**config.mk**
```make
export PLATFORM = asap7
export DESIGN_NAME = axi_lite_reg_sub_flat
export DESIGN_NICKNAME = d
export VERILOG_FILES = /design/src/rtl/axi_lite_reg_sub_pkg.sv /design/src/rtl/axi_lite_reg_sub_if.sv /design/src/rtl/axi_lite_reg_sub_regbank.sv /design/src/rtl/axi_lite_reg_sub.sv /design/src/flat_wrapper.sv
export SDC_FILE = /design/constraint.sdc
export NUM_CORES = 1
export LEC_CHECK = 0
export BUFFER_PORTS_ARGS = -buffer_cell BUFx2_ASAP7_75t_R
export CAP_MARGIN = 20
export CORE_ASPECT_RATIO = 0.9
export CORE_MARGIN = 1
export CORE_UTILIZATION = 55
export CORNER = TC
export DETAILED_ROUTE_END_ITERATION = 8
export PLACE_DENSITY = 0.76
export SYNTH_ARGS = -nofsm -noshare
export SYNTH_HDL_FRONTEND = slang
export SYNTH_HIERARCHICAL = 1
export SYNTH_MINIMUM_KEEP_SIZE = 0
export SYNTH_SLANG_ARGS = --single-unit
```
**constraint.sdc**
```tcl
# times in ps, capacitances in fF
create_clock -name clk -period 590 [get_ports clk]
set_input_delay 88.5 -clock clk [delete_from_list [all_inputs] [get_ports clk]]
set_output_delay 88.5 -clock clk [all_outputs]
set_load 2 [all_outputs]
```
**src/rtl/axi_lite_reg_sub_pkg.sv**
```systemverilog
// Shared response codes, channel FSM state encodings and index decode helper
// for the AXI4-Lite register subordinate.
package axi_lite_reg_sub_pkg;

    localparam logic [1:0] RESP_OKAY   = 2'b00;
    localparam logic [1:0] RESP_SLVERR = 2'b10;
    localparam logic [1:0] RESP_DECERR = 2'b11;

    localparam logic [1:0] W_IDLE = 2'd0;
    localparam logic [1:0] W_EXEC = 2'd1;
    localparam logic [1:0] W_RESP = 2'd2;

    localparam logic [0:0] R_IDLE = 1'b0;
    localparam logic [0:0] R_DATA = 1'b1;

    // Register 0 is the read-only ID, so only writes to it are refused.
    function automatic logic [1:0] idx_resp(input int unsigned idx,
                                            input int unsigned num_regs,
                                            input logic        is_wr);
        if (idx >= num_regs)
            return RESP_DECERR;
        if (is_wr && idx == 0)
            return RESP_SLVERR;
        return RESP_OKAY;
    endfunction

endpackage

```
**src/rtl/axi_lite_reg_sub_if.sv**
```systemverilog
// AXI4-Lite bus bundle (word-index addressing) with manager and subordinate views.
interface axi_lite_reg_sub_if #(
    parameter int ABUS_SIZE = 5,
    parameter int DBUS_SIZE = 32
);
    logic [ABUS_SIZE-1:0]   awaddr;
    logic                   awvalid;
    logic                   awready;
    logic [DBUS_SIZE-1:0]   wdata;
    logic [DBUS_SIZE/8-1:0] wstrb;
    logic                   wvalid;
    logic                   wready;
    logic [1:0]             bresp;
    logic                   bvalid;
    logic                   bready;
    logic [ABUS_SIZE-1:0]   araddr;
    logic                   arvalid;
    logic                   arready;
    logic [DBUS_SIZE-1:0]   rdata;
    logic [1:0]             rresp;
    logic                   rvalid;
    logic                   rready;

    modport master (
        output awaddr, awvalid, wdata, wstrb, wvalid, bready, araddr, arvalid, rready,
        input  awready, wready, bresp, bvalid, arready, rdata, rresp, rvalid
    );

    modport slave (
        input  awaddr, awvalid, wdata, wstrb, wvalid, bready, araddr, arvalid, rready,
        output awready, wready, bresp, bvalid, arready, rdata, rresp, rvalid
    );
endinterface

```
**src/rtl/axi_lite_reg_sub_regbank.sv**
```systemverilog
// Register array with byte-strobed write port and combinational read plus
// ID/range decode; register 0 is the constant ID and has no storage.
import axi_lite_reg_sub_pkg::*;

module axi_lite_reg_sub_regbank #(
    parameter int                   ABUS_SIZE = 5,
    parameter int                   DBUS_SIZE = 32,
    parameter int                   NUM_REGS  = 16,
    parameter logic [DBUS_SIZE-1:0] ID_VALUE  = 32'hA0A1_0001
) (
    input  logic                   clk,
    input  logic                   rst_n,
    input  logic                   wr_en,
    input  logic [ABUS_SIZE-1:0]   wr_idx,
    input  logic [DBUS_SIZE-1:0]   wr_data,
    input  logic [DBUS_SIZE/8-1:0] wr_strb,
    input  logic [ABUS_SIZE-1:0]   rd_idx,
    output logic [DBUS_SIZE-1:0]   rd_data,
    output logic [1:0]             rd_resp,
    output logic [1:0]             wr_resp
);
    localparam int NBYTES = DBUS_SIZE / 8;

    logic [DBUS_SIZE-1:0] regs [1:NUM_REGS-1];

    assign wr_resp = idx_resp(32'(wr_idx), NUM_REGS, 1'b1);

    always_ff @(posedge clk or negedge rst_n) begin
        if (!rst_n) begin
            for (int i = 1; i < NUM_REGS; i++)
                regs[i] <= '0;
        end else if (wr_en && wr_resp == RESP_OKAY) begin
            for (int i = 1; i < NUM_REGS; i++)
                for (int b = 0; b < NBYTES; b++)
                    if (wr_idx == ABUS_SIZE'(i) && wr_strb[b])
                        regs[i][b*8 +: 8] <= wr_data[b*8 +: 8];
        end
    end

    always_comb begin
        rd_data = '0;
        rd_resp = idx_resp(32'(rd_idx), NUM_REGS, 1'b0);
        if (rd_idx == '0)
            rd_data = ID_VALUE;
        for (int i = 1; i < NUM_REGS; i++)
            if (rd_idx == ABUS_SIZE'(i))
                rd_data = regs[i];
    end

endmodule

```
**src/rtl/axi_lite_reg_sub.sv**
```systemverilog
// AXI4-Lite subordinate: independent write and read channel FSMs in front of
// a word-indexed register bank. All bus outputs are registered.
//   state  | meaning
//   W_IDLE | collecting AW and W, either order; each ready drops after its handshake
//   W_EXEC | one cycle: commit strobed bytes (OKAY only), latch BRESP
//   W_RESP | BVALID held with stable BRESP until BREADY
//   R_IDLE | ARREADY high, waiting for AR
//   R_DATA | RVALID held with stable RDATA/RRESP until RREADY
import axi_lite_reg_sub_pkg::*;

module axi_lite_reg_sub #(
    parameter int                   ABUS_SIZE = 5,
    parameter int                   DBUS_SIZE = 32,
    parameter int                   NUM_REGS  = 16,
    parameter logic [DBUS_SIZE-1:0] ID_VALUE  = 32'hA0A1_0001
) (
    input logic               clk,
    input logic               rst_n,
    axi_lite_reg_sub_if.slave bus
);
    logic [1:0]             w_state;
    logic                   aw_got, w_got;
    logic [ABUS_SIZE-1:0]   aw_idx;
    logic [DBUS_SIZE-1:0]   w_data;
    logic [DBUS_SIZE/8-1:0] w_strb;
    logic                   awready, wready, bvalid;
    logic [1:0]             bresp;

    logic [0:0]             r_state;
    logic                   arready, rvalid;
    logic [DBUS_SIZE-1:0]   rdata;
    logic [1:0]             rresp;

    logic [DBUS_SIZE-1:0]   rd_data;
    logic [1:0]             rd_resp, wr_resp;
    logic                   aw_hs, w_hs, ar_hs;

    assign aw_hs = bus.awvalid && awready;
    assign w_hs  = bus.wvalid && wready;
    assign ar_hs = bus.arvalid && arready;

    assign bus.awready = awready;
    assign bus.wready  = wready;
    assign bus.bvalid  = bvalid;
    assign bus.bresp   = bresp;
    assign bus.arready = arready;
    assign bus.rvalid  = rvalid;
    assign bus.rdata   = rdata;
    assign bus.rresp   = rresp;

    axi_lite_reg_sub_regbank #(
        .ABUS_SIZE (ABUS_SIZE),
        .DBUS_SIZE (DBUS_SIZE),
        .NUM_REGS  (NUM_REGS),
        .ID_VALUE  (ID_VALUE)
    ) u_regbank (
        .clk     (clk),
        .rst_n   (rst_n),
        .wr_en   (w_state == W_EXEC),
        .wr_idx  (aw_idx),
        .wr_data (w_data),
        .wr_strb (w_strb),
        .rd_idx  (bus.araddr),
        .rd_data (rd_data),
        .rd_resp (rd_resp),
        .wr_resp (wr_resp)
    );

    always_ff @(posedge clk or negedge rst_n) begin
        if (!rst_n) begin
            w_state <= W_IDLE;
            aw_got  <= 1'b0;
            w_got   <= 1'b0;
            aw_idx  <= '0;
            w_data  <= '0;
            w_strb  <= '0;
            awready <= 1'b0;
            wready  <= 1'b0;
            bvalid  <= 1'b0;
            bresp   <= RESP_OKAY;
        end else begin
            case (w_state)
                W_IDLE: begin
                    if (aw_hs) begin
                        aw_got  <= 1'b1;
                        aw_idx  <= bus.awaddr;
                        awready <= 1'b0;
                    end else if (!aw_got) begin
                        awready <= 1'b1;
                    end
                    if (w_hs) begin
                        w_got  <= 1'b1;
                        w_data <= bus.wdata;
                        w_strb <= bus.wstrb;
                        wready <= 1'b0;
                    end else if (!w_got) begin
                        wready <= 1'b1;
                    end
                    if ((aw_got || aw_hs) && (w_got || w_hs))
                        w_state <= W_EXEC;
                end
                W_EXEC: begin
                    bvalid  <= 1'b1;
                    bresp   <= wr_resp;
                    aw_got  <= 1'b0;
                    w_got   <= 1'b0;
                    w_state <= W_RESP;
                end
                W_RESP: begin
                    if (bus.bready) begin
                        bvalid  <= 1'b0;
                        awready <= 1'b1;
                        wready  <= 1'b1;
                        w_state <= W_IDLE;
                    end
                end
                default: w_state <= W_IDLE;
            endcase
        end
    end

    // The bank read is combinational, so an AR landing on the W_EXEC edge sees the old value.
    always_ff @(posedge clk or negedge rst_n) begin
        if (!rst_n) begin
            r_state <= R_IDLE;
            arready <= 1'b0;
            rvalid  <= 1'b0;
            rdata   <= '0;
            rresp   <= RESP_OKAY;
        end else begin
            case (r_state)
                R_IDLE: begin
                    if (ar_hs) begin
                        rdata   <= rd_data;
                        rresp   <= rd_resp;
                        rvalid  <= 1'b1;
                        arready <= 1'b0;
                        r_state <= R_DATA;
                    end else begin
                        arready <= 1'b1;
                    end
                end
                R_DATA: begin
                    if (bus.rready) begin
                        rvalid  <= 1'b0;
                        arready <= 1'b1;
                        r_state <= R_IDLE;
                    end
                end
                default: r_state <= R_IDLE;
            endcase
        end
    end

endmodule
```
**src/flat_wrapper.sv**
```systemverilog
// flat-port wrapper written by rule: the top's interface ports become plain ports
module axi_lite_reg_sub_flat 
#(
    parameter int                   ABUS_SIZE = 5,
    parameter int                   DBUS_SIZE = 32,
    parameter int                   NUM_REGS  = 16,
    parameter logic [DBUS_SIZE-1:0] ID_VALUE  = 32'hA0A1_0001
)
  (clk, rst_n, bus_awaddr, bus_awvalid, bus_wdata, bus_wstrb, bus_wvalid, bus_bready, bus_araddr, bus_arvalid, bus_rready, bus_awready, bus_wready, bus_bresp, bus_bvalid, bus_arready, bus_rdata, bus_rresp, bus_rvalid);
  axi_lite_reg_sub_if #(.ABUS_SIZE(ABUS_SIZE), .DBUS_SIZE(DBUS_SIZE)) bus_i ();
  input logic clk;
  input logic rst_n;
  input wire logic [$bits(bus_i.awaddr)-1:0] bus_awaddr;
  input wire logic [$bits(bus_i.awvalid)-1:0] bus_awvalid;
  input wire logic [$bits(bus_i.wdata)-1:0] bus_wdata;
  input wire logic [$bits(bus_i.wstrb)-1:0] bus_wstrb;
  input wire logic [$bits(bus_i.wvalid)-1:0] bus_wvalid;
  input wire logic [$bits(bus_i.bready)-1:0] bus_bready;
  input wire logic [$bits(bus_i.araddr)-1:0] bus_araddr;
  input wire logic [$bits(bus_i.arvalid)-1:0] bus_arvalid;
  input wire logic [$bits(bus_i.rready)-1:0] bus_rready;
  output wire logic [$bits(bus_i.awready)-1:0] bus_awready;
  output wire logic [$bits(bus_i.wready)-1:0] bus_wready;
  output wire logic [$bits(bus_i.bresp)-1:0] bus_bresp;
  output wire logic [$bits(bus_i.bvalid)-1:0] bus_bvalid;
  output wire logic [$bits(bus_i.arready)-1:0] bus_arready;
  output wire logic [$bits(bus_i.rdata)-1:0] bus_rdata;
  output wire logic [$bits(bus_i.rresp)-1:0] bus_rresp;
  output wire logic [$bits(bus_i.rvalid)-1:0] bus_rvalid;
  assign bus_i.awaddr = bus_awaddr;
  assign bus_i.awvalid = bus_awvalid;
  assign bus_i.wdata = bus_wdata;
  assign bus_i.wstrb = bus_wstrb;
  assign bus_i.wvalid = bus_wvalid;
  assign bus_i.bready = bus_bready;
  assign bus_i.araddr = bus_araddr;
  assign bus_i.arvalid = bus_arvalid;
  assign bus_i.rready = bus_rready;
  assign bus_awready = bus_i.awready;
  assign bus_wready = bus_i.wready;
  assign bus_bresp = bus_i.bresp;
  assign bus_bvalid = bus_i.bvalid;
  assign bus_arready = bus_i.arready;
  assign bus_rdata = bus_i.rdata;
  assign bus_rresp = bus_i.rresp;
  assign bus_rvalid = bus_i.rvalid;
  axi_lite_reg_sub #(.ABUS_SIZE(ABUS_SIZE), .DBUS_SIZE(DBUS_SIZE), .NUM_REGS(NUM_REGS), .ID_VALUE(ID_VALUE)) u_core (.clk(clk), .rst_n(rst_n), .bus(bus_i));
endmodule
```
**asap7_excerpts/config.mk**
```make
# Excerpt of asap7/config.mk
# The design's config.mk overrides what is set with ?=.
export DONT_USE_CELLS          = *x1p*_ASAP7* *xp*_ASAP7*
export DONT_USE_CELLS          += SDF* ICG*
export PLACE_DENSITY ?= 0.60
export MIN_ROUTING_LAYER       ?= M2
export MIN_CLK_ROUTING_LAYER   ?= M4
export MAX_ROUTING_LAYER       ?= M7
```
**asap7_excerpts/tech.lef**
```lef
# Excerpt of asap7/lef/asap7_tech_1x_201209.lef
LAYER M2
  TYPE ROUTING ;
  DIRECTION HORIZONTAL ;
  WIDTH 0.018 ;
  PITCH 0.045 0.036 ;
END M2
LAYER M3
  TYPE ROUTING ;
  DIRECTION VERTICAL ;
  PITCH 0.036 ;
  WIDTH 0.018 ;
END M3
LAYER M4
  TYPE ROUTING ;
  DIRECTION HORIZONTAL ;
  PITCH 0.048 ;
  WIDTH 0.024 ;
END M4
LAYER M5
  TYPE ROUTING ;
  DIRECTION VERTICAL ;
  PITCH 0.048 ;
  WIDTH 0.024 ;
END M5
LAYER M6
  TYPE ROUTING ;
  DIRECTION HORIZONTAL ;
  PITCH 0.064 ;
  WIDTH 0.032 ;
END M6
LAYER M7
  TYPE ROUTING ;
  DIRECTION VERTICAL ;
  PITCH 0.064 ;
  WIDTH 0.032 ;
  TYPE ROUTING ;
  DIRECTION VERTICAL ;
END M7
# Excerpt of asap7/lef/asap7sc7p5t_28_R_1x_220121a.lef
SITE asap7sc7p5t
  CLASS CORE ;
  SIZE 0.054 BY 0.270 ;
END asap7sc7p5t
```
**asap7_excerpts/setRC.tcl**
```tcl
# Excerpt of asap7/setRC.tcl
# kohm/um and fF/um, for estimates until the routed wires are extracted.
set_layer_rc -layer M2 -resistance 4.62311E-02 -capacitance 1.84542E-01
set_layer_rc -layer M3 -resistance 3.63251E-02 -capacitance 1.53955E-01
set_layer_rc -layer M4 -resistance 2.03083E-02 -capacitance 1.89434E-01
set_layer_rc -layer M5 -resistance 1.93005E-02 -capacitance 1.71593E-01
set_layer_rc -layer M6 -resistance 1.18619E-02 -capacitance 1.76146E-01
set_layer_rc -layer M7 -resistance 1.25311E-02 -capacitance 1.47030E-01
set_wire_rc -signal -resistance 3.23151E-02 -capacitance 1.73323E-01
set_wire_rc -clock -resistance 5.13971E-02 -capacitance 1.44549E-01
```
**asap7_excerpts/cells.lib**
```liberty
/* An excerpt, not the whole library; the values are those that the flow read. It holds, for a
   selection of cell families, the type with the most instances after synthesis of the first run. It
   also covers part of the worst setup path after layout of the first run. Some of that path's arcs
   have their delay table, in full. The other tables are samples, cut to their first index points.
   Units and nominal conditions, the same in each file, are given once. Everything else is left out.
   */
/* asap7/lib/NLDM/asap7sc7p5t_AO_RVT_TT_nldm_211120.lib.gz */
library (asap7sc7p5t_AO_RVT_TT_nldm_211120) {
  delay_model : table_lookup;
  capacitive_load_unit (1,ff);
  leakage_power_unit : "1pW";
  time_unit : "1ps";
  voltage_unit : "1V";
  input_threshold_pct_fall : 50;
  input_threshold_pct_rise : 50;
  nom_temperature : 25;
  nom_voltage : 0.7;
  output_threshold_pct_fall : 50;
  output_threshold_pct_rise : 50;
  slew_lower_threshold_pct_fall : 10;
  slew_lower_threshold_pct_rise : 10;
  slew_upper_threshold_pct_fall : 90;
  slew_upper_threshold_pct_rise : 90;
  operating_conditions (PVT_0P7V_25C) {
    process : 1;
    temperature : 25;
    voltage : 0.7;
  }
  cell (AO21x1_ASAP7_75t_R) {
    area : 0.08748;
    leakage_power () {
      value : 121.333;
    }
    pin (Y) {
      direction : output;
      function : "(A1 * A2) + (B)";
      max_capacitance : 46.08;
    }
    pin (A1) {
      direction : input;
      capacitance : 0.556025;
      rise_capacitance : 0.556025;
      fall_capacitance : 0.547479;
    }
    pin (A2) {
      direction : input;
      capacitance : 0.57002;
      rise_capacitance : 0.57002;
      fall_capacitance : 0.56961;
    }
    pin (B) {
      direction : input;
      capacitance : 0.570737;
      rise_capacitance : 0.56451;
      fall_capacitance : 0.570737;
    }
  }
}
/* asap7/lib/NLDM/asap7sc7p5t_INVBUF_RVT_TT_nldm_220122.lib.gz */
library (asap7sc7p5t_INVBUF_RVT_TT_nldm_211120) {
  lu_table_template (delay_template_7x7_x1) {
    variable_1 : input_net_transition;
    variable_2 : total_output_net_capacitance;
  }
  cell (BUFx2_ASAP7_75t_R) {
    area : 0.0729;
    leakage_power () {
      value : 136.426;
    }
    pin (Y) {
      direction : output;
      function : "A";
      max_capacitance : 92.16;
      timing () {
        related_pin : "A";
        timing_sense : positive_unate;
        timing_type : combinational;
        cell_rise (delay_template_7x7_x1) {
          index_1 ("5, 10, 20, 40, 80, 160, 320");
          index_2 ("1.44, 2.88, 5.76, 11.52, 23.04, 46.08, 92.16");
          values ( \
            "17.1391, 20.4947, 26.5415, 38.1179, 60.9729, 106.576, 197.685", \
            "18.9382, 22.2233, 28.3809, 39.8884, 62.7182, 108.327, 199.436", \
            "22.2077, 25.515, 31.5351, 43.0399, 65.9169, 111.526, 202.637", \
            "27.6291, 31.04, 37.1229, 48.6769, 71.4952, 117.088, 208.215", \
            "34.9755, 38.488, 44.615, 56.2311, 79.1033, 124.755, 215.846", \
            "44.65, 48.4698, 54.6971, 66.3408, 89.2373, 135.164, 226.117", \
            "56.8816, 61.3067, 67.9985, 79.7046, 102.412, 148.057, 239.265" \
          );
        }
      }
    }
    pin (A) {
      direction : input;
      capacitance : 0.534279;
      rise_capacitance : 0.534279;
      fall_capacitance : 0.53423;
    }
  }
  cell (INVx1_ASAP7_75t_R) {
    area : 0.04374;
    leakage_power () {
      value : 51.1588;
    }
    pin (Y) {
      direction : output;
      function : "!A";
      max_capacitance : 46.08;
    }
    pin (A) {
      direction : input;
      capacitance : 0.619928;
      rise_capacitance : 0.619928;
      fall_capacitance : 0.619647;
    }
  }
}
/* asap7/lib/NLDM/asap7sc7p5t_SEQ_RVT_TT_nldm_220123.lib */
library (asap7sc7p5t_SEQ_RVT_TT_nldm_220123) {
  lu_table_template (delay_template_7x7) {
    variable_1 : input_net_transition;
    variable_2 : total_output_net_capacitance;
  }
  power_lut_template (passive_power_template_7x1) {
    variable_1 : input_transition_time;
  }
  cell (DFFASRHQNx1_ASAP7_75t_R) {
    area : 0.37908;
    leakage_power () {
      value : 288.555;
    }
    pin (QN) {
      direction : output;
      function : "IQN";
      max_capacitance : 46.08;
      timing () {
        related_pin : "CLK";
        timing_sense : non_unate;
        timing_type : rising_edge;
        cell_fall (delay_template_7x7) {
          index_1 ("5, 10, 20, 40, 80, 160, 320");
          index_2 ("0.72, 1.44, 2.88, 5.76, 11.52, 23.04, 46.08");
          values ( \
            "52.3163, 58.133, 67.2161, 80.6453, 102.26, 141.037, 216.121", \
            "54.0278, 59.8579, 68.9454, 82.3745, 103.994, 142.767, 217.848", \
            "57.3852, 63.2169, 72.3062, 85.7377, 107.359, 146.133, 221.215", \
            "63.0432, 68.8819, 77.9739, 91.4094, 113.046, 151.79, 226.828", \
            "71.2421, 77.1001, 86.1947, 99.6339, 121.274, 160.028, 235.072", \
            "82.509, 88.3227, 97.4044, 110.844, 132.466, 171.227, 246.26", \
            "97.6352, 103.419, 112.47, 125.896, 147.549, 186.348, 261.403" \
          );
        }
      }
    }
    pin (CLK) {
      direction : input;
      capacitance : 0.462899;
      rise_capacitance : 0.462899;
      fall_capacitance : 0.461096;
      internal_power () {
        when : "(!D * !RESETN * !SETN * !QN)";
        rise_power (passive_power_template_7x1) {
          index_1 ("5, 10, 20");
          values ( \
            "0.267014, 0.264108, 0.259228" \
          );
        }
      }
    }
    pin (D) {
      direction : input;
      capacitance : 0.561679;
      rise_capacitance : 0.561679;
      fall_capacitance : 0.558755;
    }
    pin (RESETN) {
      direction : input;
      capacitance : 0.73979;
      rise_capacitance : 0.73979;
      fall_capacitance : 0.737324;
    }
    pin (SETN) {
      direction : input;
      capacitance : 1.07945;
      rise_capacitance : 1.07724;
      fall_capacitance : 1.07945;
    }
    ff (IQN,IQNN) {
      clear : "!SETN";
      clocked_on : "CLK";
      next_state : "!D";
      preset : "!RESETN";
    }
  }
}
/* asap7/lib/NLDM/asap7sc7p5t_SIMPLE_RVT_TT_nldm_211120.lib.gz */
library (asap7sc7p5t_SIMPLE_RVT_TT_nldm_211120) {
  cell (NOR2x1_ASAP7_75t_R) {
    area : 0.08748;
    leakage_power () {
      value : 82.0628;
    }
    pin (Y) {
      direction : output;
      function : "(!A * !B)";
      max_capacitance : 46.08;
    }
    pin (A) {
      direction : input;
      capacitance : 1.00136;
      rise_capacitance : 0.963743;
      fall_capacitance : 1.00136;
    }
    pin (B) {
      direction : input;
      capacitance : 1.01718;
      rise_capacitance : 1.01718;
      fall_capacitance : 1.01471;
    }
  }
}
```
---- Word-level counts from Yosys, hierarchy flattened ----
Index checks and enable logic that the tools add are counted.
word-level totals
  register bits ........................... 567
  latch bits .............................. 0
  memory bits (writable) .................. 0
  bits in read-only memories .............. 0
  input port bits ......................... 53
  output and inout port bits .............. 41
  word-level logic and storage cells ...... 313
  memories kept ........................... 0
operators by class
  add/sub/neg operators ................... 0
  multiply operators ...................... 0
  div/mod/pow operators ................... 0
  magnitude comparators ................... 2
  eq/ne operators ......................... 40
  shifts and indexed selects .............. 0
  muxes and demuxes ....................... 51
  bitwise operators ....................... 1
  reduce and logical (&&, ||, !) cells .... 144
operator list
  operator            number
  $mux 32             16
  $reduce_and 2->1    68
  $eq 5x4->1 const B  16
  $logic_and 1x1->1   65
  $eq 5x3->1 const B  8
  $eq 5x2->1 const B  4
  $mux 1              18
  $mux 2              8
  $pmux 1 s2          8
  $eq 5x1->1 const B  2
  $ge 5x5->1 const B  2
  $logic_not 5->1     2
  $ne 2x1->1 const B  4
  $ne 3x3->1 const B  2
  $pmux 2 s3          1
  $reduce_and 3->1    2
  $reduce_bool 2->1   3
  $logic_not 2->1     2
  $ne 2x2->1 const B  2
  $eq 2x1->1 const B  1
  $eq 2x2->1 const B  1
  $logic_or 1x1->1    2
  $not 1->1           1

---- Logic depth before layout (Yosys ltp) ----
Gate-level depths: netlist of the first run.
  depth after elaboration ................. 17
  mapped depth ............................ 11
  depth with buffers taken out ............ 8

---- Cells and area by module ----
Netlist of the first run, hierarchy kept.
modules (own cells, without submodules)
  module                    instances  cells an instance  area each (µm²)  sequential area each (µm²)
  axi_lite_reg_sub_regbank  1          2227               353.784          181.958
  axi_lite_reg_sub          1          392                57.737           32.980

---- Worst setup path before layout of the first run ----
No wires, ideal clock.
  kind .................................... input port to flip-flop
  start point ............................. input bus_araddr[2]
  end point ............................... register u_core.rdata[22], in the netlist u_core/bus.rdata[22]
  library setup time ...................... 19.1 ps
  arrival ................................. 365.8 ps
  data required time ...................... 570.9 ps
  path slack .............................. 205.1 ps
  stages .................................. 11
  buffers on the path ..................... 4
  path through ............................ BUFx6f OR2x2 BUFx6f OR4x1 BUFx6f BUFx12f OA221x2 OA211x2 OAI21x1 AND4x1 AO21x1
on the way
  longest elaborated chain between the ends .. 16
  elaborated cells on any way between the ends .. 30
  those cells by class .................... 15 x eq/ne; 15 x mux
RTL lines
  item                          RTL line                        RTL
  start: declaration            flat_wrapper.sv:19              input wire logic [$bits(bus_i.araddr)-1:0] bus_araddr;
  $eq 5x1->1                    axi_lite_reg_sub_regbank.sv:46  if (rd_idx == ABUS_SIZE'(i))
  $mux 32 (14 in series)        axi_lite_reg_sub_regbank.sv:46
  $mux 32 *                     axi_lite_reg_sub_regbank.sv:46
  named net u_core.rd_data[22]  axi_lite_reg_sub.sv:34          logic [DBUS_SIZE-1:0] rd_data;
  end signal: assignment        axi_lite_reg_sub.sv:134         rdata <= rd_data;
  end: declaration              axi_lite_reg_sub.sv:31          logic [DBUS_SIZE-1:0] rdata;
Mark *: on every way through the listed nets, which the timed path passes. The rest lies on a longest branch.
A chain may end at the register's enable or synchronous reset.

---- Final worst setup path of the first run ----
  start point ............................. register u_core.wready, in the netlist u_core/bus.wready
  end point ............................... output bus_wready
RTL lines
  item                      RTL line                RTL
  start: declaration        axi_lite_reg_sub.sv:26  logic awready, wready, bvalid;
  start signal: assignment  axi_lite_reg_sub.sv:78  wready <= 1'b0;
  start signal: assignment  axi_lite_reg_sub.sv:95  wready <= 1'b0;
  start signal: assignment  axi_lite_reg_sub.sv:97  wready <= 1'b1;
  end: declaration          flat_wrapper.sv:23      output wire logic [$bits(bus_i.wready)-1:0] bus_wready;
No word-level cell between the ends.

---- The excerpt's cells in the synthesized netlist of the first run ----
cells by type
  library cell                   number  area of all instances (µm²)
  DFFASRHQNx1                    567     214.938
  AO21x1                         541     47.327
  NOR2x1                         490     42.865
  BUFx2                          180     13.122
  INVx1                          125     5.468
  types not in the excerpt (31)  716     87.801
  all cells                      2619    411.520

---- Cell delays on the worst setup path of the routed design of the first run ----
Loads are pin plus wire capacitance. Wire resistance can move a delay away from a plain table lookup.
start of the path
  kind .................................... flip-flop to output port
  clock arrival at the launching flip-flop .. 104.9 ps
arcs
  library cell  pins     edges       wire delay to the input (ps)  slew at the input (ps)  fanout  load (fF)  arc delay (ps)  arrival at the output (ps)
  DFFASRHQNx1   CLK->QN  rise->fall  0.0                           18.1                    4       3.73       75.4            180.3
  INVx1         A->Y     fall->rise  0.6                           45.2                    22      15.46      77.8            258.7
  BUFx3         A->Y     rise->rise  1.3                           147.8                   17      11.64      54.9            314.8
  BUFx2         A->Y     rise->rise  2.5                           42.8                    1       2.16       29.8            347.1
end of the path
  arrival ................................. 347.3 ps
  data required time ...................... 501.5 ps
  path slack .............................. 154.2 ps

==> results of run 1 <==
==> final cells by class <==
cell class	count	area (µm²)
Tie cell	567	24.80
Sequential cell	567	214.9
Inverter	127	5.584
Timing Repair Buffer	124	10.85
Clock inverter	11	1.254
Fill cell	3527	288.5
Tap cell	238	6.940
Clock buffer	43	11.78
Multi-Input combinational cell	1709	173.6
==> flip-flops by register name, summed over array words and instances, names as in the netlist <==
name	flops
u_core/aw_idx	5
u_core/aw_got	1
u_core/w_strb	4
u_core/w_data	32
u_core/bus.awready	1
u_core/u_regbank/regs	480
u_core/r_state	1
u_core/bus.rvalid	1
u_core/bus.arready	1
u_core/bus.rdata	32
u_core/bus.rresp	2
u_core/bus.bvalid	1
u_core/w_got	1
u_core/bus.bresp	2
u_core/bus.wready	1
u_core/w_state	2
==> final timing paths <==
path / from / to / slack, ps
worst max-delay path: u_core/bus.wready / bus_wready / 154
worst min-delay path: rst_n / u_core/w_data[6] / 6
worst max register to register: u_core/w_state[0] / u_core/u_regbank/regs[259] / 165
worst min register to register: u_core/bus.bvalid / u_core/bus.bvalid / 63
max in group asynchronous: rst_n / u_core/bus.arready / 284
min in group clk: bus_bready / u_core/w_state[1] / 9
==> report_power, final <==
part	total, W	switching (W)	internal (W)	leakage (nW)
Clock	0.000836	0.000405	0.000430	19.7
Sequential	0.00128	0.000182	0.00110	81.9
Combinational	0.000900	0.000558	0.000342	218
==> worst max-delay path, cell delays in order, from the launching register on <==
cell and delay, ps:
DFFASRHQNx1_ASAP7_75t_R 75, INVx1_ASAP7_75t_R 78, BUFx3_ASAP7_75t_R 55, BUFx2_ASAP7_75t_R 30
==> layout by cell type, fill, tap and decap left out, drive strengths merged, types with 32 or more instances in the layout <==
master / count
AO21: 561
AND2: 89
TIEHI: 567
OA22: 103
OAI21: 35
OA21: 47
OA221: 46
OR4: 41
AND4: 87
BUF: 167
INV: 137
NOR2: 490
AND3: 42
DFFASRHQN: 567
AO221: 32
==> kinds of logic (layout without fill, tap and decap cells) <==
group / Yosys count / count (layout)
DFF: 567 / 567
other: 2 / 567
and+or+nand+nor: 803 / 803
AOI/OAI and AO/OA: 906 / 906
buffers and inverters: 341 / 305
==> what timing repair did <==
action | 4_1_cts | 5_1_grt
endpoints found under the hold margin | 52 | 0
hold buffers | 2 | 0
setup buffers | 0 | 0
gates resized for setup | 0 | 0
==> routing by layer <==
metal / part of all wire, % / wire length, µm / up-vias / global-route usage [%]
M1: - / - / 9581 / -
M2: 33 / 3454 / 16380 / 36.71
M3: 43 / 4434 / 3170 / 24.31
M4: 21 / 2176 / 248 / 6.705
M5: 2.1 / 215 / 28 / 1.805
M6: 0.62 / 64 / 2 / 0.2277
M7: 0.019 / 2 / - / 0.03205
==> stage by stage <==
step | hold WS [ps] | cell area, µm² | util, % | total power [W] | worst slack [ps]
2_1_floorplan | 56.17 | 436.2 | - | 0.002013 | 205.1
3_3_place_gp | 61.16 | 435.7 | 59.02 | 0.002159 | 94.85
3_5_place_dp | 62.59 | 435.7 | 59.02 | 0.002175 | 90.39
4_1_cts | 5.516 | 448.9 | 60.80 | 0.002994 | 152.5
5_1_grt | 4.712 | 449.8 | 60.92 | 0.003092 | 140.0
6_report | 6.279 | 449.8 | 60.92 | 0.003013 | 154.2
==> results by stage, run 1 <==
Outcome:
- The run finished, with violations left.
- The checks that failed: max-slew violations.

Setup path:
- STA classifies the critical path startpoint as a flop.
- Along the worst path, the maximum fanout reaches 22.
- The capturing element type of the critical path is an output port.
- The endpoint arrival time on the critical path is approximately 350 ps.
- The worst register-to-register path has a depth of 7.
- The worst setup path is of the flop to output port kind.
- The required time of the worst setup path is 501 ps.

STA:
- Setup repair after global routing left no endpoint under its margin.
- Adding up every negative setup slack in the final design gives 0 ps.
- Setup violations remaining at the end of the flow were counted as 0.
- Across the routed clock network, the largest skew measured is 14.43 ps.
- The final-report hold violation count came to 0.
- For the pin with the worst max-slew slack, the measured transition is 574.8 ps.
- The worst slew margin relative to its limit is -79.61%.
- The max-slew violation total from the final report is 104.
- Static timing analysis puts the maximum clock frequency at about 2300 MHz.
- The clock period minus final worst setup slack is 435.8 ps.
- The final critical-path share of the clock period is 73.86%.

Clock network:
- The clock net in this run drives a total of approximately 570 sinks.
- Clock-pin slew was measured on the worst setup and hold paths at 18 ps.
- The maximum root-to-sink buffer count is 3.
- The clock network latency to the later pin of the worst-skew pair is around 110 ps.
- CTS built an H-tree with a depth of 1.
- TritonCTS built the clock tree.
- The cell at the root of the clock tree is BUFx8_ASAP7_75t_R.
- The number of clock buffers added by TritonCTS is 30.

Placed design:
- The number of buffers added on ports is 93.
- The final RePlAce weighted congestion is about 0.66.
- The HPWL after detailed placement is 7210 µm.
- In this run, placement finished with an instance count of approximately 3.3k.

Synth:
- Counting flops with an async set or reset pin after synthesis yields a share of 100.0%.
- In this run the cell area of the synthesized design comes to 411.5 µm².
- Summing the areas of all compound-gate instances in the mapped netlist gives approximately a quarter of the synthesized area.
- The cell type with the largest total area after synthesis is DFFASRHQNx1_ASAP7_75t_R.
- The prevailing post-synth register cell is DFFASRHQNx1_ASAP7_75t_R.
- After synthesis, the most frequently instantiated cells are DFFASRHQNx1_ASAP7_75t_R (567), AO21x1_ASAP7_75t_R (541), NOR2x1_ASAP7_75t_R (490).
- The number of distinct library cells after synthesis is 36.
- After technology mapping, the gate count stands at approximately 2.6k.
- The share of the synthesized area in the top cell type is between 50% and 60%.
- The count of state elements after synthesis is 567.
- The leading cell type by number of instances after synthesis is DFFASRHQNx1_ASAP7_75t_R.
- After synthesis, the cell types taking the most area are DFFASRHQNx1_ASAP7_75t_R (52%), AO21x1_ASAP7_75t_R (12%), NOR2x1_ASAP7_75t_R (10%).
- Summing the areas of all xor and xnor instances in the mapped netlist gives 0% of the synthesized area.
- The adder-cell share of the synthesized area is 0%.
- Of the total synthesized cell area, the portion taken by AND, OR, NAND and NOR gates is 17.79%.
- The number of warnings reported in the yosys synthesis log is 34.
- By area, the combinational part of the netlist is dominated by compound AO/OA/AOI/OAI gates.
- Each instance of the synthesized netlist takes up on average 0.1571 µm².
- Of the synthesized area, sequential elements account for 52.23%.

Die:
- The floorplan has 95 rows.
- The initial core utilization is 55.74%.
- The die covers 861.8 µm².
- The floorplan step set the die height to 27.95 µm.
- The x dimension of the die is 30.83 µm.
- The core footprint is 738.3 µm².
- The I/O pin count is 94.

Pwr:
- The reported leakage power is 319.6 nW.
- In this run the power density over the cells is 6700 nW/µm².
- The worst ir drop on vdd is 3.743 mV.

Drt:
- The first TritonRoute pass finished after 5 iterations.
- After detailed routing, the average wire length per cell comes to 3.056 µm.
- The count of nets left with antenna violations once routing finished came out at 0.
- For this block, the initial DRC count from the detailed router was 1024.
- In the routed design, unresolved DRC markers number 0.
- The vias after detailed routing is around 29k.
- After detailed routing, the number of vias per cell comes to 8.686.
- The total routed wirelength is 10350 µm.

GRT:
- The number of global-route vias before repair is 24.41k.
- The first global-routing pass estimated 15190 µm of wire.
- The remaining global-route overflow is 0.
- Global routing consumed, over all layers together, 13.92% of the routing resources.
- The largest net degree at the start of global routing is approximately 160.

Final layout:
- The antenna diode count is 0.
- The number of standard cells in the final layout excluding fillers is 3386.
- In the final layout, the share of cells above drive strength 1 is 16.65%.
- The area growth from synthesis to layout is 9.293%.
- The net count of the finished layout is 3179.

Worst hold path:
- The class of the worst hold path is input pin to asynchronous set/reset pin.

Run:
- Max-cap violations in this run came to 0.
Power figures use the tool's default switching activity.
==> run 2, diff against run 1 <==
==> constraint.sdc (replaced) <==
# times in ps, capacitances in fF
create_clock -name clk -period 447 [get_ports clk]
set_input_delay 67.05 -clock clk [delete_from_list [all_inputs] [get_ports clk]]
set_output_delay 67.05 -clock clk [all_outputs]
set_load 2 [all_outputs]
==> run 2 against run 1 <==
Effect of this change:
- the flow now finishes without violations
- flip-flop and latch count unchanged
- sequential power rose by 30%
- non-clock buffer count rose by 78
- worst hold slack better by 0.82 ps
- largest cell class unchanged
- highest routed layer is now M6
==> results by stage, run 2 (synthesized netlist as in run 1, its figures left out) <==
Final layout:
- The fraction of layout cells with a size suffix above 1 is 18.59% (+1.9 points).
- The flip-flop count of the largest register, all copies and words added is 480 (unchanged).
- From synthesis to final layout, the design area changed by 10.43%.
- In the final layout, the registers with the most flip-flops are u_core/u_regbank/regs (480), u_core/bus.rdata (32), u_core/w_data (32).
- The antenna diode count is 0 (unchanged).
- The register with the most flip-flops in the final layout is u_core/u_regbank/regs.
- The net count of the finished layout is 3256 (+2.4%).
- Leaving out fill and tap cells, the most frequent cells in the layout are DFFASRHQNx1_ASAP7_75t_R (567), TIEHIx1_ASAP7_75t_R (567), AO21x1_ASAP7_75t_R (541).

Drt:
- The number of optimization iterations in the first detailed-route pass is 6 (+1).
- The residual antenna-violating net count after detailed routing came to 0 (unchanged).
- The iteration-0 DRC count of the detailed router is 865 (-16%).
- The remaining design rule violation count came to 0 (unchanged).
- The routed length per placed instance is 2.876 µm (-5.9%).
- The vias after detailed routing is 28.89k (-1.8%).
- The average vias per placed instance came to 8.347 (-3.9%).
- The total routed wirelength is 9955 µm (-3.8%).

Placed design:
- The HPWL after detailed placement is 7021 µm (-2.6%).
- The final RePlAce weighted congestion is 0.6306 (-4.9%).
- The worst-case setup slack after placement is 26.30 ps (-64.09 ps).
- The number of buffers added on ports came to 93 (unchanged).

Outcome:
- The run finished with clean final reports.

Pwr:
- The total power divided by cell area is 8630 nW/µm² (+29%).
- The total power of the final layout came to 0.003922 W (+30%).
- The reported leakage power came to 325.3 nW (+1.8%).
- The worst ir drop on vdd came to 4.439 mV (+19%).

GRT:
- The number of global-route vias before repair is 24.72k (+1.3%).
- The largest net degree at the start of global routing is 114 (-28%).
- The global-route wire length before repair was 14920 µm (-1.8%).
- The overall track demand over capacity in global routing is 13.50% (-0.42 points).
- The remaining global-route overflow came to 0 (unchanged).

Clock network:
- The clock network latency to the later pin of the worst-skew pair is 105 ps (-2 ps).
- The TritonCTS sink count is 567 (unchanged).
- TritonCTS built the clock tree.
- The H-tree depth reported by CTS is 1 (unchanged).
- The post-cts resize count is 0 (unchanged).
- The register clock-pin slew on the reported worst setup and hold paths is 19 ps (about the same).
- The number of CTS-inserted buffers is 29 (-3.3%).
- The maximum root-to-sink buffer count is 3 (unchanged).
- Clock tree synthesis selected as its root buffer the cell BUFx8_ASAP7_75t_R.

STA:
- The measured slew at the worst slew-check pin came to 284.6 ps (-290.1 ps).
- The final-report hold violation count is 0 (unchanged).
- The clock period minus final worst setup slack is 371.8 ps.
- The worst slew margin relative to its limit is 11.05% (+91 points).
- The final critical-path share of the clock period is between 80% and 90%.
- The setup TNS is 0 ps (unchanged).
- The max-slew violation total from the final report was 0 (-100%).
- The post-route worst setup slack is 75.21 ps (-79.01 ps).
- The highest clock rate is 2690 MHz.
- The worst-case clock skew was 14.30 ps (-0.1313 ps).
- Setup repair after global routing left no endpoint under its margin.
- The worst hold slack is 7.101 ps (+0.8219 ps).
- The count of final setup violators is 0 (unchanged).

Setup path:
- The required time of the worst setup path is 525 ps (+24 ps).
- The startpoint class of the critical path is a flop.
- The longest individual stage delay on the worst path is 85 ps (+7 ps).
- The worst-path maximum fanout is 16 (-27%).
- The slowest library cell on the worst path is AND4x1_ASAP7_75t_R.
- The capturing element type of the critical path is a flop.
- The dominant delay contributor by cell family on the critical path is simple AND/OR/NAND/NOR gates.
- The number of buffer and inverter stages on the critical path was 1 (-2).
- The critical path is of the flop to flop type.
- The most numerous cell on the critical path is NAND2x1_ASAP7_75t_R.
- The endpoint arrival time on the critical path came to 450 ps (+103 ps).
- The critical path goes through INVx1, OR4x1, AND4x1, NAND2x1, NAND2x1, OA21x2.

Die:
- The core footprint was 738.3 µm² (unchanged).
- The floorplan die area is 861.8 µm² (unchanged).
- The die outline height is 27.95 µm (unchanged).
- The initial core utilization came to 55.74% (unchanged).
- The x dimension of the die is 30.83 µm (unchanged).
- The placement row count came to 95 (unchanged).
- The I/O pin count is 94 (unchanged).

Worst hold path:
- The class of the worst hold path is input pin to flop.

Run:
- The max-capacitance violation count is 0 (unchanged).
run 2: changes by cell type in the layout (fill, tap and decap cells not counted), moves of 3 or more:
cell	before	now
BUFx2_ASAP7_75t_R	94	144
INVx3_ASAP7_75t_R	4	1
BUFx3_ASAP7_75t_R	19	54
INVx4_ASAP7_75t_R	3	0
run 2: worst reg2reg max path, delay by kind of cell, from the launching register on:
family                 cells  stage delay (ps)
buffers and inverters      1               45
flip-flops                 1               57
AO/OA/AOI/OAI              1               24
AND/OR/NAND/NOR            4              222
run 2: final timing paths:
kind / endpoint / startpoint / slack (ps) / depth (start not counted)
max in group asynchronous: u_core/u_regbank/regs[82] / rst_n / 332 / 3
min: u_core/aw_idx[0] / bus_awvalid / 7 / 3
max: u_core/u_regbank/regs[247] / u_core/aw_idx[2] / 75 / 6
min reg2reg: u_core/bus.bvalid / u_core/bus.bvalid / 63 / 1
max reg2reg: u_core/u_regbank/regs[247] / u_core/aw_idx[2] / 75 / 6
min in group asynchronous: u_core/u_regbank/regs[424] / rst_n / 10 / 3
run 2: per-stage QoR:
stage | util, % | cell area (µm²) | cells
after floorplan | - | 436.2 | 3184
after global placement | 59.43 | 438.7 | 3363
after detailed placement | 59.43 | 438.7 | 3363
after CTS | 61.56 | 454.5 | 3461
after global routing | 61.56 | 454.5 | 3461
final | 61.56 | 454.5 | 3461
run 2: power breakdown:
part	switching [W]	internal, W	leakage [nW]
combinational	0.000741	0.000461	225
clock	0.000516	0.000545	18.5
sequential	0.000212	0.00145	81.9
run 2: final cells by class:
cell class                 instances  area [µm²]
clock buffer                      46       11.56
clock inverter                     5      0.7582
fill                            3597       283.8
inverter                         127       5.584
multi-input combinational       1709       173.6
sequential                       567       214.9
tap                              238       6.940
tie                              567       24.80
timing repair buffer             202       16.26
run 2: routing by layer:
| layer | global-route usage (%) | up-vias | routed length [µm] |
|---|---|---|---|
| M2 | 35.20 | 16100 | 3362 |
| M3 | 24.88 | 2892 | 4491 |
| M4 | 5.782 | 149 | 1946 |
| M5 | 1.349 | 12 | 143 |
| M7 | 0 | - | 0 |
| M6 | 0 | 0 | 11 |
| M1 | - | 9733 | - |
run 2: what timing repair did:
action	in CTS	in global routing
setup buffers	0	0
hold buffers	47	0
endpoints found under the hold margin	63	0
==> run 3, diff against run 2 <==
--- a/config.mk
+++ b/config.mk
@@ -12,7 +12,7 @@
 export CORE_UTILIZATION = 55
 export CORNER = TC
 export DETAILED_ROUTE_END_ITERATION = 8
-export PLACE_DENSITY = 0.76
+export PLACE_DENSITY = 0.79
 export SYNTH_ARGS = -nofsm -noshare
 export SYNTH_HDL_FRONTEND = slang
 export SYNTH_HIERARCHICAL = 1
==> constraint.sdc (replaced) <==
# times in ps, capacitances in fF
create_clock -name clk -period 307 [get_ports clk]
set_input_delay 46.05 -clock clk [delete_from_list [all_inputs] [get_ports clk]]
set_output_delay 46.05 -clock clk [all_outputs]
set_load 2 [all_outputs]
==> run 3 against run 2 <==
Effect of this change:
- the flow now finishes with violations (negative setup slack)
- worst hold slack worse by 2.4 ps
- wire length increased by 0.98%
- clock skew fell by 1.1 ps
- non-clock buffer count is 138 higher
- cell count increased by 4.1%
- combinational power up 56%
- count of clock-buffer cells in the layout increased by 3
- critical path depth is 3 higher
- global-route usage grew 0.069 points
- largest power group unchanged
==> results by stage, run 3 (synthesized netlist as in run 1, its figures left out) <==
Pwr:
- The total power divided by cell area was 12560 nW/µm² (+46%).
- The reported leakage power came to 356.0 nW (+9.5%).
- The worst ir drop on vdd is 7.834 mV (+76%).

Die:
- The die outline height is 27.95 µm (unchanged).
- The I/O pin count is 94 (unchanged).
- The x dimension of the die is 30.83 µm (unchanged).
- The placement row count is 95 (unchanged).
- The floorplan die area came to 861.8 µm² (unchanged).
- The core footprint is 738.3 µm² (unchanged).
- The initial core utilization is 55.74% (unchanged).

Placed design:
- The final RePlAce weighted congestion is 0.6391 (+1.3%).
- The HPWL after detailed placement came to 7191 µm (+2.4%).
- The number of instances in the placed design is 3437 (+2.2%).
- The number of buffers added on ports came to 93 (unchanged).

Clock network:
- The maximum root-to-sink buffer count is 3 (unchanged).
- The TritonCTS clock tree is done.
- Clock tree synthesis selected as its root buffer the cell BUFx8_ASAP7_75t_R.
- The register clock-pin slew on the reported worst setup and hold paths is 22 ps (+2 ps).
- The TritonCTS sink count is 567 (unchanged).
- The clock network latency to the later pin of the worst-skew pair is 106 ps (about the same).
- The number of CTS-inserted buffers is 31 (+6.9%).
- The H-tree depth reported by CTS is 1 (unchanged).

Final layout:
- The antenna diode count was 0 (unchanged).
- Leaving out fill and tap cells, the most frequent cells in the layout are DFFASRHQNx1_ASAP7_75t_R (567), TIEHIx1_ASAP7_75t_R (567), AO21x1_ASAP7_75t_R (541).
- The fraction of layout cells with a size suffix above 1 was 22.28% (+3.7 points).
- The largest registers in the layout are u_core/u_regbank/regs (480), u_core/bus.rdata (32), u_core/w_data (32).
- The number of standard cells in the final layout excluding fillers was 3604 (+4.1%).
- From synthesis to final layout, the design area changed by 14.67%.
- The net count of the finished layout came to 3396 (+4.3%).
- More flip-flops sit in one register than any other, and that register is u_core/u_regbank/regs.
- The flip-flop count of the largest register, all copies and words added came to 480 (unchanged).

Drt:
- The iteration-0 DRC count of the detailed router is 1000 (+16%).
- The average vias per placed instance is 8.208 (-1.7%).
- The remaining design rule violation count is 0 (unchanged).
- The vias after detailed routing is 29.58k (+2.4%).
- The residual antenna-violating net count after detailed routing was 0 (unchanged).
- The number of optimization iterations in the first detailed-route pass was 4 (-2).
- The routed length per placed instance is 2.789 µm (-3.0%).
- The total routed wirelength is 10050 µm (+0.98%).

GRT:
- The global-route wire length before repair came to 15030 µm (+0.76%).
- The remaining global-route overflow came to 0 (unchanged).
- The overall track demand over capacity in global routing is 13.57% (+0.069 points).
- The number of global-route vias before repair was 25.49k (+3.1%).
- The largest net degree at the start of global routing is 85 (-25%).

STA:
- The final-report hold violation count is 0 (unchanged).
- The post-route worst setup slack came to -6.655 ps (-81.86 ps).
- The highest clock rate is 3188 MHz (+19%).
- The max-slew violation total from the final report was 0 (unchanged).
- The measured slew at the worst slew-check pin is 192.8 ps (-91.84 ps).
- The clock period minus final worst setup slack came to 313.7 ps (-58.14 ps).
- The final critical-path share of the clock period is 102.2% (+19 points).
- The worst-case clock skew is 13.21 ps (-1.090 ps).
- The worst slew margin relative to its limit came to 39.75% (+29 points).
- Setup repair after global routing could not meet its margin everywhere.
- The worst hold slack is 4.724 ps (-2.377 ps).
- The count of final setup violators is 32 (+32).

Setup path:
- The capturing element type of the critical path is a flop.
- The worst setup path is of the flop to flop kind.
- The worst setup path is launched from a flop.
- The worst-path maximum fanout was 16 (unchanged).
- The required time of the worst setup path is 401 ps (-124 ps).
- The endpoint arrival time on the critical path was 407 ps (-42 ps).

Worst hold path:
- In this run the worst hold path is classified as input pin to flop.

Outcome:
- The flow ran to the end, but the final reports show violations.
- The checks that failed: negative setup slack.

Run:
- The max-capacitance violation count is 0 (unchanged).
run 3: cell count changes in the layout (fill, tap and decap cells not counted), moves of 33 or more:
cell	before	now
BUFx6f_ASAP7_75t_R	7	45
BUFx2_ASAP7_75t_R	144	201
BUFx3_ASAP7_75t_R	54	91
AND2x2_ASAP7_75t_R	78	41
AND2x4_ASAP7_75t_R	11	44
run 3: path summary, 6_finish.rpt:
path	from	slack [ps]	depth (start not counted)	end
worst max register to register	u_core/w_state[0]	-7	9	u_core/u_regbank/regs[374]
worst max-delay path	u_core/w_state[0]	-7	9	u_core/u_regbank/regs[374]
worst min register to register	u_core/bus.bvalid	66	1	u_core/bus.bvalid
max in group asynchronous	rst_n	218	4	u_core/u_regbank/regs[18]
worst min-delay path	bus_wdata[12]	5	5	u_core/w_data[12]
min in group asynchronous	rst_n	8	4	u_core/u_regbank/regs[42]
run 3: worst max-delay path, stage by stage (launching register included):
cell,delay [ps]
DFFASRHQNx1_ASAP7_75t_R,67
INVx2_ASAP7_75t_R,19
NAND2x2_ASAP7_75t_R,12
INVx2_ASAP7_75t_R,10
BUFx3_ASAP7_75t_R,20
AND4x1_ASAP7_75t_R,33
BUFx6f_ASAP7_75t_R,25
AND2x2_ASAP7_75t_R,56
NOR2x1_ASAP7_75t_R,21
AO21x1_ASAP7_75t_R,26
run 3: routing by layer:
layer	vias up	global-route usage (%)	wire length [µm]
M7	-	0	0
M6	0	0	17
M5	12	1.202	125
M4	141	5.897	2014
M3	3014	25.68	4640
M2	16400	34.57	3256
M1	10020	-	-
run 3: repair_timing:
item / in CTS / in global routing
endpoints found under the setup margin: 35 / 180
hold buffers: 107 / 0
setup buffers: 1 / 2
pin swaps: 0 / 1
hold endpoints to repair: 196 / 0
cloned: 0 / 1
gates resized for setup: 9 / 20
run 3: stage by stage:
step	setup slack [ps]	setup TNS (ps)	power, W	utilization [%]	area [µm²]
6_report	-6.655	-92.11	0.005926	63.92	471.9
2_1_floorplan	-30.02	-556.2	0.003886	-	441.0
4_1_cts	-0.4363	-0.6831	0.005880	63.76	470.7
5_1_grt	-14.52	-565.0	0.006081	63.92	471.9
3_3_place_gp	-72.95	-2145	0.004201	60.85	449.3
3_5_place_dp	-72.61	-2194	0.004236	60.85	449.3
run 3: cell type report:
cell class,count,area (µm²)
Tap cell,238,6.940
Clock buffer,49,12.61
Fill cell,3471,266.4
Tie cell,567,24.80
Timing Repair Buffer,340,29.96
Inverter,127,5.642
Multi-Input combinational cell,1709,176.2
Clock inverter,7,0.8019
Sequential cell,567,214.9
run 3: power breakdown:
part	internal, W	switching, W
Combinational	0.000758	0.00111
Clock	0.000867	0.000761
Sequential	0.00211	0.000321
Total	0.00373	0.00219
